[config.mk]
export PLATFORM = asap7
export DESIGN_NAME = dmem_ctrl_flat
export DESIGN_NICKNAME = d
export VERILOG_FILES = /design/src/rtl/dmem_ctrl_pkg.sv /design/src/rtl/dmem_ctrl_if.sv /design/src/rtl/dmem_ctrl_be_gen.sv /design/src/rtl/dmem_ctrl.sv /design/src/flat_wrapper.sv
export SDC_FILE = /design/constraint.sdc
export NUM_CORES = 1
export LEC_CHECK = 0
export BUFFER_PORTS_ARGS = -buffer_cell BUFx2_ASAP7_75t_R
export CELL_PAD_IN_SITES_DETAIL_PLACEMENT = 1
export CELL_PAD_IN_SITES_GLOBAL_PLACEMENT = 2
export CORE_MARGIN = 1
export CORE_UTILIZATION = 36
export CORNER = BC
export CTS_BUF_LIST = BUFx4_ASAP7_75t_R
export CTS_CLUSTER_SIZE = 24
export DETAILED_ROUTE_END_ITERATION = 8
export MAX_ROUTING_LAYER = M5
export PLACE_DENSITY = 0.95
export SKIP_LAST_GASP = 1
export SYNTH_ARGS = -nofsm -noshare
export SYNTH_HDL_FRONTEND = slang
export SYNTH_SLANG_ARGS = --single-unit
[constraint.sdc]
# times in ps, capacitances in fF
create_clock -name clk -period 460 [get_ports clk]
set_input_delay 0 -clock clk [delete_from_list [all_inputs] [get_ports clk]]
set_output_delay 0 -clock clk [all_outputs]
set_load 1 [all_outputs]
[src/rtl/dmem_ctrl_pkg.sv]
// rtl/dmem_ctrl_pkg.sv - opcodes, byte-enable constants and FSM encodings for dmem_ctrl
package dmem_ctrl_pkg;

    localparam logic [5:0] OP_LB  = 6'h20;
    localparam logic [5:0] OP_LH  = 6'h21;
    localparam logic [5:0] OP_LW  = 6'h23;
    localparam logic [5:0] OP_LBU = 6'h24;
    localparam logic [5:0] OP_LHU = 6'h25;
    localparam logic [5:0] OP_SB  = 6'h28;
    localparam logic [5:0] OP_SH  = 6'h29;
    localparam logic [5:0] OP_SW  = 6'h2b;

    localparam logic [3:0] BE_NONE    = 4'b0000;
    localparam logic [3:0] BE_BYTE0   = 4'b0001;
    localparam logic [3:0] BE_HALF_LO = 4'b0011;
    localparam logic [3:0] BE_HALF_HI = 4'b1100;
    localparam logic [3:0] BE_WORD    = 4'b1111;

    typedef enum logic [1:0] {
        DM_IDLE = 2'd0,
        DM_BUSY = 2'd1,
        DM_DONE = 2'd2
    } dm_state_e;

    // Expand byte enables into a 32-bit lane mask for store-data gating.
    function automatic logic [31:0] be_to_mask(input logic [3:0] be);
        return {{8{be[3]}}, {8{be[2]}}, {8{be[1]}}, {8{be[0]}}};
    endfunction

endpackage

[src/rtl/dmem_ctrl_if.sv]
// rtl/dmem_ctrl_if.sv - req/ack data-memory bus between dmem_ctrl and memory
interface dmem_ctrl_if;
    logic        bus_req;
    logic        bus_we;
    logic [31:0] bus_addr;
    logic [3:0]  bus_be;
    logic [31:0] bus_wdata;
    logic        bus_ack;
    logic [31:0] bus_rdata;

    modport master (
        output bus_req, bus_we, bus_addr, bus_be, bus_wdata,
        input  bus_ack, bus_rdata
    );

    modport slave (
        input  bus_req, bus_we, bus_addr, bus_be, bus_wdata,
        output bus_ack, bus_rdata
    );
endinterface

[src/rtl/dmem_ctrl_be_gen.sv]
// rtl/dmem_ctrl_be_gen.sv - decodes op + low address bits into byte enables and misalign flag
module dmem_ctrl_be_gen
    import dmem_ctrl_pkg::*;
(
    input  logic [5:0] op_i,
    input  logic [1:0] addr_lo_i,
    output logic       valid_o,
    output logic       is_load_o,
    output logic [3:0] be_o,
    output logic       misalign_o
);

    always_comb begin
        valid_o    = 1'b0;
        is_load_o  = 1'b0;
        be_o       = BE_NONE;
        misalign_o = 1'b0;
        unique case (op_i)
            OP_LB, OP_LBU: begin
                valid_o   = 1'b1;
                is_load_o = 1'b1;
                be_o      = BE_WORD;
            end
            OP_LH, OP_LHU: begin
                valid_o    = 1'b1;
                is_load_o  = 1'b1;
                be_o       = BE_WORD;
                misalign_o = addr_lo_i[0];
            end
            OP_LW: begin
                valid_o    = 1'b1;
                is_load_o  = 1'b1;
                be_o       = BE_WORD;
                misalign_o = |addr_lo_i;
            end
            OP_SB: begin
                valid_o = 1'b1;
                be_o    = BE_BYTE0 << addr_lo_i;
            end
            OP_SH: begin
                valid_o    = 1'b1;
                be_o       = addr_lo_i[1] ? BE_HALF_HI : BE_HALF_LO;
                misalign_o = addr_lo_i[0];
            end
            OP_SW: begin
                valid_o    = 1'b1;
                be_o       = BE_WORD;
                misalign_o = |addr_lo_i;
            end
            default: ;
        endcase
    end

endmodule

[src/rtl/dmem_ctrl.sv]
// rtl/dmem_ctrl.sv - MEM-stage load/store controller driving a req/ack data-memory bus
module dmem_ctrl
    import dmem_ctrl_pkg::*;
#(
    parameter int TIMEOUT = 255
)(
    input  logic              clk,
    input  logic              rst_n,
    input  logic              mem_en,
    input  logic [5:0]        op,
    input  logic [31:0]       addr,
    input  logic [31:0]       wdata,
    output logic              stall,
    output logic [31:0]       rdata,
    output logic              rvalid,
    output logic              adel,
    output logic              ades,
    output logic              bus_err,
    dmem_ctrl_if.master       bus
);

    localparam int CW = (TIMEOUT > 255) ? $clog2(TIMEOUT + 1) : 8;
    localparam logic [CW-1:0] CNT_LAST = CW'(TIMEOUT - 1);

    dm_state_e   state_q;
    logic [CW-1:0] cnt_q;
    logic        req_q;
    logic        we_q;
    logic        load_q;
    logic [31:0] addr_q;
    logic [3:0]  be_q;
    logic [31:0] wdata_q;
    logic [31:0] rdata_q;
    logic        rvalid_q;
    logic        err_q;

    logic        op_valid;
    logic        op_load;
    logic [3:0]  op_be;
    logic        op_misalign;

    dmem_ctrl_be_gen u_be_gen (
        .op_i       (op),
        .addr_lo_i  (addr[1:0]),
        .valid_o    (op_valid),
        .is_load_o  (op_load),
        .be_o       (op_be),
        .misalign_o (op_misalign)
    );

    // Decode is only meaningful in IDLE; DONE ignores the still-presented instruction.
    // rst_n gates the combinational outputs so a reset clears them immediately.
    logic present;
    logic accept;
    assign present = rst_n && (state_q == DM_IDLE) && mem_en && op_valid;
    assign accept  = present && !op_misalign;

    assign stall = accept || (state_q == DM_BUSY);
    assign adel  = present && op_misalign && op_load;
    assign ades  = present && op_misalign && !op_load;

    always_ff @(posedge clk or negedge rst_n) begin
        if (!rst_n) begin
            state_q  <= DM_IDLE;
            cnt_q    <= '0;
            req_q    <= 1'b0;
            we_q     <= 1'b0;
            load_q   <= 1'b0;
            addr_q   <= '0;
            be_q     <= '0;
            wdata_q  <= '0;
            rdata_q  <= '0;
            rvalid_q <= 1'b0;
            err_q    <= 1'b0;
        end else begin
            rvalid_q <= 1'b0;
            err_q    <= 1'b0;
            unique case (state_q)
                DM_IDLE: begin
                    if (accept) begin
                        state_q <= DM_BUSY;
                        cnt_q   <= '0;
                        req_q   <= 1'b1;
                        we_q    <= !op_load;
                        load_q  <= op_load;
                        addr_q  <= {addr[31:2], 2'b00};
                        be_q    <= op_be;
                        wdata_q <= op_load ? 32'h0 : (wdata & be_to_mask(op_be));
                    end
                end
                DM_BUSY: begin
                    // Ack takes priority over the timeout expiring in the same cycle.
                    if (bus.bus_ack) begin
                        state_q <= DM_DONE;
                        req_q   <= 1'b0;
                        if (load_q) begin
                            rdata_q  <= bus.bus_rdata;
                            rvalid_q <= 1'b1;
                        end
                    end else if (cnt_q == CNT_LAST) begin
                        state_q <= DM_DONE;
                        req_q   <= 1'b0;
                        rdata_q <= '0;
                        err_q   <= 1'b1;
                    end else begin
                        cnt_q <= cnt_q + 1'b1;
                    end
                end
                DM_DONE: state_q <= DM_IDLE;
                default: state_q <= DM_IDLE;
            endcase
        end
    end

    assign rdata         = rdata_q;
    assign rvalid        = rvalid_q;
    assign bus_err       = err_q;
    assign bus.bus_req   = req_q;
    assign bus.bus_we    = we_q;
    assign bus.bus_addr  = addr_q;
    assign bus.bus_be    = be_q;
    assign bus.bus_wdata = wdata_q;

endmodule

[src/flat_wrapper.sv]
// flat-port wrapper written by rule: the top's interface ports become plain ports
module dmem_ctrl_flat import dmem_ctrl_pkg::*;
#(
    parameter int TIMEOUT = 255
)
  (clk, rst_n, mem_en, op, addr, wdata, stall, rdata, rvalid, adel, ades, bus_err, bus_bus_req, bus_bus_we, bus_bus_addr, bus_bus_be, bus_bus_wdata, bus_bus_ack, bus_bus_rdata);
  dmem_ctrl_if bus_i ();
  input  logic clk;
  input  logic rst_n;
  input  logic mem_en;
  input  logic [5:0] op;
  input  logic [31:0] addr;
  input  logic [31:0] wdata;
  output logic stall;
  output logic [31:0] rdata;
  output logic rvalid;
  output logic adel;
  output logic ades;
  output logic bus_err;
  output wire logic [$bits(bus_i.bus_req)-1:0] bus_bus_req;
  output wire logic [$bits(bus_i.bus_we)-1:0] bus_bus_we;
  output wire logic [$bits(bus_i.bus_addr)-1:0] bus_bus_addr;
  output wire logic [$bits(bus_i.bus_be)-1:0] bus_bus_be;
  output wire logic [$bits(bus_i.bus_wdata)-1:0] bus_bus_wdata;
  input wire logic [$bits(bus_i.bus_ack)-1:0] bus_bus_ack;
  input wire logic [$bits(bus_i.bus_rdata)-1:0] bus_bus_rdata;
  assign bus_bus_req = bus_i.bus_req;
  assign bus_bus_we = bus_i.bus_we;
  assign bus_bus_addr = bus_i.bus_addr;
  assign bus_bus_be = bus_i.bus_be;
  assign bus_bus_wdata = bus_i.bus_wdata;
  assign bus_i.bus_ack = bus_bus_ack;
  assign bus_i.bus_rdata = bus_bus_rdata;
  dmem_ctrl #(.TIMEOUT(TIMEOUT)) u_core (.clk(clk), .rst_n(rst_n), .mem_en(mem_en), .op(op), .addr(addr), .wdata(wdata), .stall(stall), .rdata(rdata), .rvalid(rvalid), .adel(adel), .ades(ades), .bus_err(bus_err), .bus(bus_i));
endmodule
* Word level (Yosys, flattened, before mapping) *
Cells that the tools add are included.

word-level totals
  register bits after elaboration = 113
  bits of input ports = 106
  output and inout port bits = 107
  logic and storage cells = 80

operators by class
  add/subtract/negate cells = 1
  equality and inequality tests = 15
  shifts and indexed selects = 1
  multiplexer cells = 27
  bitwise gates (word level) = 1
  reduce and logical (&&, ||, !) cells = 24

operators by type and width
  kind                                                                     count
  32-bit two-way mux                                                       4
  6-bit equality test, second input constant                               8
  32-bit AND                                                               1
  8-bit two-way mux                                                        3
  8-bit one-hot mux with 2 select lines                                    1
  4-bit one-hot mux with 3 select lines                                    1
  1-bit two-way mux                                                        11
  8-bit by 1-bit adder with 8-bit output, second input constant            1
  8-bit equality test, second input constant                               1
  8-bit OR reduction                                                       1
  1-bit logical AND                                                        7
  2-bit two-way mux                                                        3
  3-bit AND reduction                                                      2
  6-bit OR reduction                                                       1
  5-bit OR reduction                                                       1
  4-bit two-way mux                                                        1
  2-bit by 1-bit inequality test with 1-bit output, second input constant  2
  2-bit inequality test, second input constant                             2
  1-bit one-hot mux with 2 select lines                                    2
  2-bit one-hot mux with 2 select lines                                    1
  2-bit AND reduction                                                      2
  4-bit AND reduction                                                      1
  2-bit nonzero test                                                       2
  2-bit OR reduction                                                       2
  other kinds (7)                                                          8

* Depth between registers and ports, before layout *
Gate-level depths: netlist of the first run.

  depth in word-level cells = 7
  gate-level depth with buffers = 7
  mapped depth without buffers = 6

* Cells and area by module *
A second synthesis of the first run with hierarchy kept.

second synthesis, totals
  cell total of the unflattened synthesis = 496
  area total of the unflattened synthesis = 74.154 µm²

modules (own cells, without submodules)
  module            instances  cells an instance  area an instance (µm²)  seq. area each (µm²)
  dmem_ctrl         1          470                71.529                  42.836
  dmem_ctrl_be_gen  1          26                 2.624                   0.000

* Worst setup path after synthesis of the first run *
Ideal clock, no wire load.

  path type = reg2reg
  start point = register u_core.cnt_q[4]
  end point = register u_core.rdata_q[0] (netlist: u_core.rdata[0])
  data arrival time = 188.9 ps
  setup slack = 256.4 ps
  stages on the path, launching flop included = 7
  buffers on the path = 1
  clock period less this slack = 203.6 ps
  path through = DFFASRHQNx1 OR4x1 OR5x1 AOI21x1 BUFx6f AND3x1 AO21x2

on the way
  cells in the longest elaborated chain, start to end = 3

RTL lines
  element                        line              source
  from (decl)                    dmem_ctrl.sv:26   logic [CW-1:0] cnt_q;
  from (signal assigned)         dmem_ctrl.sv:106  cnt_q <= cnt_q + 1'b1;
  8-bit equality test            dmem_ctrl.sv:100  end else if (cnt_q == CNT_LAST) begin
  2-bit nonzero test (no line)   n/a
  3-bit AND reduction (no line)  n/a
  to (signal assigned)           dmem_ctrl.sv:97   rdata_q <= bus.bus_rdata;
  to (decl)                      dmem_ctrl.sv:33   logic [31:0] rdata_q;

Every way passes these cells.
A chain may end at the register's enable or synchronous reset.

* Worst setup path in the final report of the first run *
  start point = register u_core.state_q[1]
  end point = register u_core.addr_q[10] (netlist: u_core.bus.bus_addr[10])

on the way
  cells in the longest elaborated chain, start to end = 6

RTL lines
  element                            line                              source
  from (decl)                        dmem_ctrl.sv:25                   dm_state_e state_q;
  from (signal assigned)             dmem_ctrl.sv:64                   state_q <= DM_IDLE;
  from (signal assigned)             dmem_ctrl.sv:81                   state_q <= DM_BUSY;
  from (signal assigned)             dmem_ctrl.sv:94                   state_q <= DM_DONE;
  2-bit logical NOT (*)              dmem_ctrl.sv:55, dmem_ctrl.sv:78
  1-bit logical AND (3 in a row)     dmem_ctrl.sv:55                   assign present = rst_n && (state_q == DM_IDLE) && mem_en && op_valid;
  1-bit logical AND                  dmem_ctrl.sv:56                   assign accept = present && !op_misalign;
  2-bit AND reduction (no line) (*)  n/a
  to (signal assigned)               dmem_ctrl.sv:86                   addr_q <= {addr[31:2], 2'b00};
  to (decl)                          dmem_ctrl.sv:30                   logic [31:0] addr_q;

Mark *: on every way between the ends. The rest lies on a longest branch, timed or not.

==> results, run 1 <==
- The flow ran to the end, but the final reports show violations.
- The checks that failed: negative hold slack.
- The delay of the slowest cell on the worst path is 51 ps.
- The cell area that synthesis handed to floorplanning was 78.8 um2.
- The worst setup path is launched from a flip-flop.
- Synthesis produced 547 cells.
- In this run the power density over the cells is 6830 nW/um2.
- The largest fanout on the critical path is 71.
- The region available for standard cell placement spans 215 um2.
- The number of clock buffers inserted by TritonCTS is 17.
- The clock reaches the later pin of the worst-skew pair after 53 ps.
- The root buffer cell is BUFx4_ASAP7_75t_R.
- Walking the worst path, the cells encountered are AND4x1 > AND3x1 > OA21x2 > BUFx3 > AND3x1 > BUFx2 > AO21x1 > BUFx2.
- The largest net degree at the start of global routing is 114.
- The final count of hold timing violations is 28.
- The share of the synthesized area in the top cell type is 54.3%.
- The TritonCTS clock tree is built.
- The total global-route track usage is 14.7%.
- The initial utilization of the core area, before any placement, comes to 36.7%.
- The setup TNS after final layout is 0 ps.
- The mean instance size in the synthesized netlist is 0.144 um2.
- The async set-or-reset flop fraction in the synthesized netlist is 100%.
- The combinational family with the most area after synthesis is compound AO/OA/AOI/OAI gates.
- For the worst setup path, the data required time is 499 ps.
- Of the total power, the share spent switching nets is 34.8%.
- The layout filler cell count is 1762.
- The max-slew violation count is 0.
- The fraction of layout cells with a size suffix above 1 is 53.5%.
- Combinational logic is responsible for 30.1% of the overall power.
- The floorplan step defined a die boundary enclosing 282 um2.
- The net switching power of the design is 303 uW.
- The average detailed-routed wire length per instance is 2.31 um.
- IR analysis of the VDD net gives a maximum drop of 2.03 mV.
- The cell class contributing the biggest share of worst-path delay is simple AND/OR/NAND/NOR gates.
- The placement-stage cell area is 99.8 um2.
- The endpoint kind of the worst setup timing path is a flip-flop.
- The part of the power in the clock network is 30.5%.
- The library cell with the largest summed area after synthesis is DFFASRHQNx1_ASAP7_75t_R.
- Setup repair after global routing left no endpoint under its margin.
- The final worst setup slack is 161 ps.
- Counting along the longest clock path gives a buffer depth of 2.
- By area the synthesized netlist is led by DFFASRHQNx1_ASAP7_75t_R (54%), AND3x1_ASAP7_75t_R (12%), INVx1_ASAP7_75t_R (6.5%).
- The critical path is of the flip-flop to flip-flop type.
- The non-filler instance count after layout is 1320.
- The number of cells in the design after placement is 947.
- The warning count from the yosys run is 1.
- The die extent in y is 16.8 um.
- The residual DRC count is 0.
- The slowest stage of the critical path belongs to the cell DFFASRHQNx1_ASAP7_75t_R.
- The routed wire length is 3050 um.
- The number of I/O port buffers is 210.
- The die span in x is 16.8 um.
- The final critical path takes up 65.0% of the cycle.
- By instance count, the leading cell after synthesis is INVx1_ASAP7_75t_R.
- After detailed routing, the number of vias per cell comes to 6.27.
- The final weighted congestion in routability-driven placement is 0.573.
- The first routing iteration left 198 violations.
- The number of iterations in the first detailed-routing pass is 4.
- The number of global-route vias before repair is 7323.
- The pre-CTS setup slack is 209 ps.
- The buffer and inverter count on the worst path is 3.
- Summing all non-filler instances in the final layout gives an area of 127 um2.
- The clock-pin transition on the worst setup and hold timing paths is 16 ps.
- In the final layout, flip-flops and latches occupy 42.8 um2.
- The number of antenna diodes is 0.
- The number of resized instances in the post-cts repair step is 0.
- Counting flops and latches in the post-synthesis netlist gives 113.
- The sequential group share of total power is 39.4%.
- After floorplanning, the core was divided into 54 placement rows.
- The cell internal power dissipation is 567 uW.
- The predominant post-synthesis flop cell is DFFASRHQNx1_ASAP7_75t_R.
- The area fraction in compound gates after synthesis is 18.9%.
- The number of primary I/O pins is 213.
- After synthesis, the netlist uses 36 different library cells.
- Summed over all layers, the global routing overflow is 0.
- For this design the static power due to leakage is 0.0643 uW.
- The commonest cells after synthesis are INVx1_ASAP7_75t_R (118), DFFASRHQNx1_ASAP7_75t_R (113), AND3x1_ASAP7_75t_R (110), AO21x1_ASAP7_75t_R (41), AO22x1_ASAP7_75t_R (33).
- For this run, the top clock speed supported by timing is 3350 MHz.
- STA puts the critical path data arrival time at 338 ps.
- Headroom to the max-slew limit came out at 26.7%.
- The wire length of the first global-routing pass is 3970 um.
- The multi-input gate area in the final layout is 27.7 um2.
- The class of the tightest hold or removal check is input pin to async pin.
- In this run the remaining antenna-violating nets after routing total 0.
- The via count is 8272.
- The sequential area share after synthesis is 54.3%.
- The H-tree generated during clock tree synthesis spans 4 levels.
- The fraction of the mapped netlist area in simple logic gates is 16.0%.
- The area growth from synthesis to layout is 61.7%.
- The number of nets in the layout is 1305.
- Summed over all nets, the half-perimeter wirelength after detailed placement is 1460 um.
- The number of clock sinks is 113.
- Clock skew on the completed layout was measured at 3.10 ps.
- Setup violations remaining at the end of the flow were counted as 0.
- The share of the synthesized netlist area taken by xor and xnor gates is 0.203%.
- The max-cap violation count is 0.
- The clock period could shrink to 299 ps.
- The tightest hold path in the finished design has a slack of -10.1 ps.
- At the pin with the least slew margin, the transition time is 235 ps.
- Summing the areas of all fa, ha and maj instances in the mapped netlist gives 0% of the synthesized area.
power by group through the flow:
stage / logic (uW) / clock network (uW) / registers [uW]
final: 262 / 265 / 343
after global routing: 274 / 276 / 345
after CTS: 233 / 261 / 342
after detailed placement: 192 / 0 / 348
after global placement: 191 / 0 / 347
after floorplan: 110 / 0 / 345
final timing paths:
| kind | depth (start not counted) | startpoint | endpoint | slack, ps |
|---|---|---|---|---|
| worst max-delay path | 8 | u_core.state_q[1]$_DFFE_PN0P_ | u_core.bus.bus_addr[10]$_DFFE_PN0P_ | 161 |
| min in group clk | 6 | addr[31] | u_core.bus.bus_addr[31]$_DFFE_PN0P_ | 2 |
| worst max register to register | 8 | u_core.state_q[1]$_DFFE_PN0P_ | u_core.bus.bus_addr[10]$_DFFE_PN0P_ | 161 |
| max in group asynchronous | 4 | rst_n | u_core.bus.bus_wdata[26]$_DFFE_PN0P_ | 394 |
| worst min-delay path | 4 | rst_n | u_core.cnt_q[7]$_DFFE_PN0P_ | -10 |
| worst min register to register | 1 | u_core.bus.bus_req$_DFFE_PN0P_ | u_core.bus.bus_req$_DFFE_PN0P_ | 39 |
logic make-up after synthesis:
group / Yosys count
compound gates: 135
xor+xnor: 1
buf+inv: 155
flops: 113
other cells: 2
simple gates: 141
what timing repair did:
action / CTS / global route
hold buffers: 199 / 142
setup buffers: 0 / 0
hold endpoints to repair: 214 / 129
endpoints found under the setup margin: 0 / 0
placed cells by master, fill, tap and decap left out:
cell / count
XNOR2x2_ASAP7_75t_R: 1
AO221x2_ASAP7_75t_R: 1
INVx3_ASAP7_75t_R: 5
NOR2x1_ASAP7_75t_R: 7
AOI21x1_ASAP7_75t_R: 8
OR4x1_ASAP7_75t_R: 3
AO21x1_ASAP7_75t_R: 41
OR2x4_ASAP7_75t_R: 1
AND2x2_ASAP7_75t_R: 7
INVx2_ASAP7_75t_R: 7
NAND2x2_ASAP7_75t_R: 2
AO21x2_ASAP7_75t_R: 30
BUFx3_ASAP7_75t_R: 2
OA33x2_ASAP7_75t_R: 4
BUFx4_ASAP7_75t_R: 19
NAND2x1_ASAP7_75t_R: 3
AO32x1_ASAP7_75t_R: 1
OR4x2_ASAP7_75t_R: 1
OAI21x1_ASAP7_75t_R: 4
TIEHIx1_ASAP7_75t_R: 113
OR2x2_ASAP7_75t_R: 2
TIELOx1_ASAP7_75t_R: 2
AND3x1_ASAP7_75t_R: 110
AOI22x1_ASAP7_75t_R: 1
OA31x2_ASAP7_75t_R: 1
AO22x1_ASAP7_75t_R: 33
BUFx2_ASAP7_75t_R: 551
INVx4_ASAP7_75t_R: 3
OR5x1_ASAP7_75t_R: 1
INVx1_ASAP7_75t_R: 118
AND4x1_ASAP7_75t_R: 2
OR3x1_ASAP7_75t_R: 2
OA211x2_ASAP7_75t_R: 4
OA21x2_ASAP7_75t_R: 6
AOI221x1_ASAP7_75t_R: 1
DFFASRHQNx1_ASAP7_75t_R: 113
BUFx6f_ASAP7_75t_R: 2
final cells by class:
type,count,share of cell area [%]
Sequential cell,113,33.6
Tap cell,108,2.47
Timing Repair Buffer,555,31.9
Tie cell,115,3.95
Inverter,120,4.16
Multi-Input combinational cell,277,21.7
Clock inverter,13,0.698
Clock buffer,19,1.52
metrics by stage:
stage                     hold slack (ps)  util (%)  power, uW
after floorplan                     -16.9         -        455
after global placement               22.5      46.3        539
after detailed placement             22.9      46.4        541
after CTS                           -35.3      54.5        836
after global routing                -9.70      59.3        895
final                               -10.1      59.3        871
worst min-delay path: stages:
cell                delay, ps
BUFx2_ASAP7_75t_R          10
BUFx2_ASAP7_75t_R          13
BUFx2_ASAP7_75t_R          13
BUFx6f_ASAP7_75t_R         32
flip-flops by register name, indices dropped and copies added (netlist names):
signal,cells
u_core.bus.bus_be,4
u_core.rvalid,1
u_core.state_q,2
u_core.bus.bus_we,1
u_core.bus_err,1
u_core.rdata,32
u_core.cnt_q,8
u_core.bus.bus_req,1
u_core.bus.bus_wdata,32
u_core.load_q,1
u_core.bus.bus_addr,30
metal layers:
layer	GRT usage, %	wire (um)	up-vias
M7	-	0	-
M6	-	0	0
M5	3.69	115	0
M4	5.02	317	110
M3	23.9	1600	662
M2	22.6	1010	4497
M1	-	-	3003
Note: power is estimated with default switching activity, not from simulation.
==> inputs of run 2 (changes only) <==
--- a/config.mk
+++ b/config.mk
@@ -9,13 +9,13 @@
 export CELL_PAD_IN_SITES_DETAIL_PLACEMENT = 1
 export CELL_PAD_IN_SITES_GLOBAL_PLACEMENT = 2
 export CORE_MARGIN = 1
-export CORE_UTILIZATION = 36
+export CORE_UTILIZATION = 30
 export CORNER = BC
 export CTS_BUF_LIST = BUFx4_ASAP7_75t_R
 export CTS_CLUSTER_SIZE = 24
 export DETAILED_ROUTE_END_ITERATION = 8
 export MAX_ROUTING_LAYER = M5
-export PLACE_DENSITY = 0.95
+export PLACE_DENSITY = 0.87
 export SKIP_LAST_GASP = 1
 export SYNTH_ARGS = -nofsm -noshare
 export SYNTH_HDL_FRONTEND = slang
==> constraint.sdc (replaced) <==
# times in ps, capacitances in fF
create_clock -name clk -period 240 [get_ports clk]
set_input_delay 0 -clock clk [delete_from_list [all_inputs] [get_ports clk]]
set_output_delay 0 -clock clk [all_outputs]
set_load 1 [all_outputs]
==> run 2 against run 1 <==
The flow still finishes with violations (negative hold slack). Clock power increased by 100%. Hold slack improved by 7.5 ps. Non-clock buffer count increased by 45. Combinational power increased by 93%. Global-route usage decreased by 2.8 points. Design area increased by 3.6%. Worst setup slack got worse by 160 ps. Total power increased by 95%. Sequential share of layout area decreased by 1.2 points. Maximum frequency increased by 27%. Cell count increased by 4.2%. Register-to-register slack got worse by 160 ps.
==> results, run 2 (synthesized netlist as in run 1, its figures left out) <==
- The number of antenna diodes is 0.
- The number of global-route vias before repair is 7203.
- CTS placed an instance of BUFx4_ASAP7_75t_R at the clock tree root.
- For this design, the sink count on the clock tree is 113.
- For this design the static power due to leakage is 0.0683 uW.
- The number of core rows is 59.
- The worst path needs 236 ps of the cycle, external delays included.
- The area growth from synthesis to layout is 67.5%.
- Counting along the longest clock path gives a buffer depth of 2.
- The worst-case reg-to-reg path depth is 8.
- The detailed placement HPWL is 1560 um.
- The delay of the slowest cell on the worst path is 51 ps.
- The arrival time reported for the critical path endpoint is 279 ps.
- Final hold analysis gives a worst-case slack of -2.61 ps.
- 213 I/O pins were placed.
- The fraction of layout cells with a size suffix above 1 is 55.2%.
- The die span in x is 18.2 um.
- The total power density per cell area is 12800 nW/um2.
- The die extent in y is 18.2 um.
- The critical path in this run is classified as flip-flop to flip-flop.
- The floorplan core area is 257 um2.
- The endpoint kind of the worst setup timing path is a flip-flop.
- The TritonCTS clock tree is built.
- In this design, the largest share of critical-path delay is due to simple AND/OR/NAND/NOR gates.
- The non-filler instance count after layout is 1375.
- The headroom to the max-slew limit is 27.2%.
- The origin of the worst setup path is u_core.cnt_q[3]$_DFFE_PN0P_.
- The total number of cells along the worst setup path is 8.
- The detailed router finished its first iteration with 143 violations.
- Of all nets on the critical path, the largest fanout is 32.
- The final count of hold timing violations was 1.
- The count of antenna-violating nets left after detailed routing is 0.
- The library cell used most frequently in the layout, excluding fill and tap cells, is BUFx2_ASAP7_75t_R.
- The number of clock buffers added by TritonCTS is 17.
- The number of nets in the layout is 1350.
- The critical path goes through OR4x1 > OR5x1 > AOI21x1 > BUFx6f > AND3x1 > BUFx2 > AO21x2 > BUFx2.
- VDD sags by at most 4.14 mV.
- Entering global routing, the biggest net connects 114 pins.
- Clock-pin slew was measured on the worst setup and hold paths at 17 ps.
- STA classifies the critical path startpoint as a flip-flop.
- The final reports fail on negative hold slack.
- For this run, the top clock speed supported by timing is 4240 MHz.
- The endpoint identified for the worst register-to-register timing path is u_core.rdata[30]$_DFFE_PN0P_.
- The wire length of the first global-routing pass is 3780 um.
- The top cell types in the final layout, fill and taps aside, are BUFx2_ASAP7_75t_R (583), INVx1_ASAP7_75t_R (118), DFFASRHQNx1_ASAP7_75t_R (113), TIEHIx1_ASAP7_75t_R (113), AND3x1_ASAP7_75t_R (110).
- For the worst-skew pair, the clock arrives at the later sink with an insertion delay of 55 ps.
- The critical path ends at u_core.rdata[30]$_DFFE_PN0P_.
- The floorplan step defined a die boundary enclosing 332 um2.
- Across the routed clock network, the largest skew measured is 3.21 ps.
- The critical path contains buffers and inverters numbering 3 combined.
- The most frequent cell on the critical path is BUFx2_ASAP7_75t_R.
- At the pin with the least slew margin, the transition time is 233 ps.
- The effective utilization at floorplan is 30.6%.
- The beginning of the worst register-to-register path is u_core.cnt_q[3]$_DFFE_PN0P_.
- The level count of the clock H-tree is 4.
- Summed over all layers, the global routing overflow is 0.
- The worst path uses 98.2% of the clock period.
- The max-slew violation count is 0.
- The number of cells in the design after placement is 964.
- For this run, the total global-route usage over all layers was measured as 11.9%.
- The path class of the tightest hold or removal check is input pin to async pin.
- The first detailed-routing pass ran for 3 iterations.
- The final route contains 8247 vias.
- In this run the register-to-register setup slack is 4 ps.
- After detailed routing, the total wire length is 2920 um.
- Setup violations remaining at the end of the flow were counted as 0.
- Dividing the detail-routed wire length by the instance count gives 2.12 um.
- The design draws 1700 uW.
- The residual DRC count is 0.
- The max-cap violation count is 0.
- At the end of routability-driven placement, the weighted congestion stood at 0.569.
- Using the TritonRoute via totals, the vias-per-cell ratio works out to 6.00.
- The flow ran to the end, but the final reports show violations.
- The worst-path cell with the longest stage delay is DFFASRHQNx1_ASAP7_75t_R.
- The number of I/O port buffers is 210.
- The critical path data required time is 283 ps.
-- run 2: cell count changes in the layout (fill, tap and decap cells not counted), sizes merged --
| cell | change |
|---|---|
| CKINVDC | +1 |
| BUF | +43 |
| INV | +1 |
-- run 2: what timing repair did --
action | in CTS | in global routing
hold endpoints to repair | 217 | 130
resized for setup | 0 | 5
hold buffers | 204 | 169
pin swaps | 0 | 1
setup buffers | 3 | 3
gates cloned | 0 | 0
endpoints found under the setup margin | 1 | 61
-- run 2: worst min path at each step --
stage	endpoint	slack [ps]
global route	u_core.rdata[20]$_DFFE_PN0P_	-0.7
floorplan	u_core.bus.bus_addr[10]$_DFFE_PN0P_	-17
global placement	u_core.bus.bus_addr[13]$_DFFE_PN0P_	22
CTS	u_core.bus.bus_addr[23]$_DFFE_PN0P_	-37
finish	u_core.rdata[20]$_DFFE_PN0P_	-3
detailed placement	u_core.bus.bus_addr[29]$_DFFE_PN0P_	23
-- run 2: worst register-to-register path: cells and delay by family (launching register included) --
kind | cells | stage delay, ps
simple gates | 3 | 101
buf+inv | 3 | 48
compound gates | 2 | 24
flops | 1 | 51
-- run 2: layout make-up --
| type | count | area (um2) |
|---|---|---|
| Clock buffer | 17 | 1.74 |
| Clock inverter | 15 | 1.53 |
| Fill cell | 1962 | 125 |
| Inverter | 120 | 5.31 |
| Multi-Input combinational cell | 277 | 27.7 |
| Sequential cell | 113 | 42.8 |
| Tap cell | 118 | 3.44 |
| Tie cell | 115 | 5.03 |
| Timing Repair Buffer | 600 | 44.5 |
-- run 2: metrics by stage --
step | instance area, um2 | worst slack, ps | util, % | setup TNS [ps]
2_1_floorplan | 83.8 | 36.4 | - | 0
3_3_place_gp | 101 | 28.4 | 39.2 | 0
3_5_place_dp | 101 | 24.2 | 39.2 | 0
4_1_cts | 119 | 2.64 | 46.4 | 0
5_1_grt | 132 | -1.21 | 51.3 | -5.33
6_report | 132 | 4.42 | 51.3 | 0
-- run 2: report_power, final --
group          switching (uW)  internal [uW]
combinational             233            272
sequential               47.7            605
clock                     329            208
total                     609           1090
-- run 2: layer usage --
layer | vias up | wire length (um) | track usage (%)
M1 | 3093 | - | -
M2 | 4503 | 1000 | 19.4
M3 | 549 | 1500 | 18.5
M4 | 102 | 328 | 4.45
M5 | 0 | 91 | 2.44
M6 | 0 | 0 | -
M7 | - | 0 | -
==> inputs of run 3 (changes only) <==
--- a/config.mk
+++ b/config.mk
@@ -5,6 +5,7 @@
 export SDC_FILE = /design/constraint.sdc
 export NUM_CORES = 1
 export LEC_CHECK = 0
+export ABC_AREA = 1
 export BUFFER_PORTS_ARGS = -buffer_cell BUFx2_ASAP7_75t_R
 export CELL_PAD_IN_SITES_DETAIL_PLACEMENT = 1
 export CELL_PAD_IN_SITES_GLOBAL_PLACEMENT = 2
==> run 3 against run 2 <==
First-iteration DRC count decreased by 20%. Non-clock buffer count decreased by 14. Via count shrank 1.3%. The flow finishes with violations (negative hold slack, negative setup slack). Total power up 37%. Sequential cell count did not move. Sequential share of layout area is 1.7 points lower.
==> results, run 3 <==
- The routed wire length is 2710 um.
- In the post-synthesis netlist, the biggest area contributors are DFFASRHQNx1_ASAP7_75t_R (49%), NAND2x1_ASAP7_75t_R (13%), OAI21x1_ASAP7_75t_R (10%).
- 213 I/O pins were placed.
- The async set-or-reset flop fraction in the synthesized netlist is 100%.
- The die span in x is 19.0 um.
- The checks that failed: negative hold slack, negative setup slack.
- The maximum resistive drop on vdd is 5.39 mV.
- Using the TritonRoute via totals, the vias-per-cell ratio works out to 5.53.
- The full die area is 362 um2.
- The level count of the clock H-tree is 4.
- In this run, the number of DRC markers left after iteration 0 of detailed routing was 115.
- The cell area after synthesis is 86.9 um2.
- The max-slew violation count is 0.
- The total grt overflow is 0.
- The type of origin of the critical path is a flip-flop.
- The sequential area share after synthesis is 49.3%.
- The largest fanout on the critical path is 34.
- The number of nets in the layout is 1442.
- The synthesized design devotes to its leading area cell type 49.3% of total area.
- The transition time at the pin with the least slew margin is 238 ps.
- The buffer levels on the longest clock path is 2.
- In the layout the commonest cells are BUFx2_ASAP7_75t_R (572), INVx1_ASAP7_75t_R (129), NAND2x1_ASAP7_75t_R (129).
- The first global-routing pass estimated 3910 um of wire.
- The final route contains 8140 vias.
- For the worst setup path, the data arrival time is 284 ps.
- The average detailed-routed wire length per instance is 1.84 um.
- Global routing used 11.1% of the available tracks.
- The core region is 284 um2.
- After clock tree synthesis, the clock-pin slew on the worst setup and hold paths is 18 ps.
- The detailed placement HPWL is 1630 um.
- The floorplan has 62 rows.
- The final-report setup violation count is 2.
- Among all flip-flop cells after synthesis, the most frequent one is DFFASRHQNx1_ASAP7_75t_R.
- Port buffering added 210 buffers.
- In this run the power density over the cells is 16600 nW/um2.
- STA classifies the critical path endpoint as a flip-flop.
- In this run the clock root is driven by a BUFx4_ASAP7_75t_R.
- The worst clock skew on the final layout is 5.23 ps.
- From synthesis to final layout, the design area changed by 60.4%.
- For this run, design rule violations remaining after detail routing come to 0.
- The highest achievable clock rate is 4110 MHz.
- The setup TNS after final layout is -4.47 ps.
- After synthesis the netlist holds a flip-flop and latch count of 113.
- Setup slack on the critical path of the routed design comes to -3.45 ps.
- The class of the tightest hold or removal check is input pin to async pin.
- Headroom to the max-slew limit came out at 25.7%.
- The clock network latency to the later pin of the worst-skew pair is 56 ps.
- From bottom edge to top edge, the die measures 19.0 um.
- Counting I/O delays and the setup requirement, the final critical path takes 243 ps.
- The number of iterations in the first detailed-routing pass is 4.
- The max-cap violation count is 0.
- The number of global-route vias before repair is 7606.
- Cells with a size suffix above 1 make up 49.9% of the layout.
- After layout, the worst path uses 101% of the clock period.
- The count of antenna-violating nets left after detailed routing is 0.
- After filler insertion, the fill cell instance count of the layout stands at 2140.
- The final count of hold timing violations is 1.
- The mean instance size in the synthesized netlist is 0.135 um2.
- Hold timing on the final database bottoms out at a slack of -1.21 ps.
- Prior to clock tree synthesis, the placed netlist has a worst setup slack of 32.5 ps.
- By startpoint and endpoint, the worst setup path is classified as flip-flop to flip-flop.
- The number of setup buffers added after CTS is 0.
- STA puts the critical path data required time at 281 ps.
- The number of antenna diodes is 0.
- The clock drives 113 sinks.
- The effective utilization at floorplan is 30.6%.
- DFFASRHQNx1_ASAP7_75t_R takes more of the synthesized area than any other cell.
- Counting every instance in the synthesized netlist gives 643.
- The warning count from the yosys run is 1.
- Entering global routing, the biggest net connects 114 pins.
- The TritonCTS clock tree is built.
- The number of different library cells used by synthesis comes to 24.
- For this design the static power due to leakage is 0.0726 uW.
- Measured in cells, the most critical reg-to-reg path has a length of 9.
- Leaving out fill and tap cells, the most frequent cell in the layout is BUFx2_ASAP7_75t_R.
- Counting instances in the post-synthesis netlist gives the leading cell types as INVx1_ASAP7_75t_R (129), NAND2x1_ASAP7_75t_R (129), DFFASRHQNx1_ASAP7_75t_R (113), OAI21x1_ASAP7_75t_R (78), NOR2x1_ASAP7_75t_R (52).
- TritonCTS created 17 clock buffers.
- Setup repair after global routing left no endpoint under its margin.
- Routability-driven placement finished with a final weighted congestion of 0.565.
- The run finished, with violations left.
[run 3: changes by cell type in the layout (fill, tap and decap cells not counted), sizes merged, moves of 33 or more]
cell	previous run	this run
NAND2	5	135
AND3	110	5
OAI21	4	78
NOR2	7	54
AO21	71	35
AO22	33	0
[run 3: kinds of logic after synthesis]
logic type                share of synthesized area (%)
and+or+nand+nor                                    25.2
buffers and inverters                              9.31
AOI/OAI and AO/OA                                  15.9
DFF                                                49.3
other                                             0.101
xor gates and xnor gates                          0.185
[run 3: where the power goes]
group | internal (uW) | switching, uW | total [uW]
sequential | 806 | 139 | 944
combinational | 499 | 379 | 879
clock | 209 | 289 | 499
[run 3: area by class of cell]
| cell class | count | area (um2) | share of cell area (%) |
|---|---|---|---|
| repair buffers | 586 | 43.3 | 31.1 |
| well taps | 124 | 3.62 | 2.59 |
| tie cells | 115 | 5.03 | 3.61 |
| inverters | 134 | 5.93 | 4.26 |
| clock inverters | 12 | 0.846 | 0.607 |
| multi-input cells | 369 | 35.9 | 25.7 |
| flip-flops and latches | 113 | 42.8 | 30.7 |
| clock buffers | 19 | 1.94 | 1.39 |
[run 3: path summary, 6_finish.rpt]
check	start	end	slack, ps
max in group asynchronous	rst_n	u_core.bus.bus_addr[17]$_DFFE_PN0P_	172
setup / recovery	u_core.state_q[0]$_DFFE_PN0P_	u_core.bus.bus_addr[19]$_DFFE_PN0P_	-3
min in group clk	op[2]	u_core.bus.bus_req$_DFFE_PN0P_	3
hold reg to reg	u_core.bus.bus_be[2]$_DFFE_PN0P_	u_core.bus.bus_be[2]$_DFFE_PN0P_	39
hold / removal	rst_n	u_core.bus.bus_wdata[31]$_DFFE_PN0P_	-1
setup reg to reg	u_core.state_q[0]$_DFFE_PN0P_	u_core.bus.bus_addr[19]$_DFFE_PN0P_	-3
[run 3: timing repair]
item	in CTS	in global routing
hold buffers	224	138
endpoints found under the setup margin	0	8
gates resized for setup	0	1
hold endpoints to repair	217	129
[run 3: metrics by stage]
step	total power [uW]	utilization [%]	std cells	instance area, um2	hold slack (ps)
2_1_floorplan	1320	-	756	91.9	-16.9
3_3_place_gp	1610	38.8	1079	110	15.4
3_5_place_dp	1620	38.8	1079	110	15.6
4_1_cts	2240	45.6	1334	129	-42.1
5_1_grt	2410	49.1	1472	139	-3.53
6_report	2320	49.1	1472	139	-1.21
[run 3: critical path, cell delays in order (launching register included)]
cell and delay [ps]:
DFFASRHQNx1_ASAP7_75t_R 51, AND3x1_ASAP7_75t_R 21, AND2x2_ASAP7_75t_R 17, OAI21x1_ASAP7_75t_R 14, NOR2x2_ASAP7_75t_R 24, BUFx10_ASAP7_75t_R 30, NAND2x1_ASAP7_75t_R 11, BUFx2_ASAP7_75t_R 17
OAI21x1_ASAP7_75t_R 5, BUFx2_ASAP7_75t_R 16
[run 3: per-layer routing]
layer	routed length (um)	track usage [%]	vias up
M1	-	-	3197
M2	946	17.1	4370
M3	1450	18.3	390
M4	152	2.30	183
M5	166	4.07	0
M6	0	-	0
M7	0	-	-
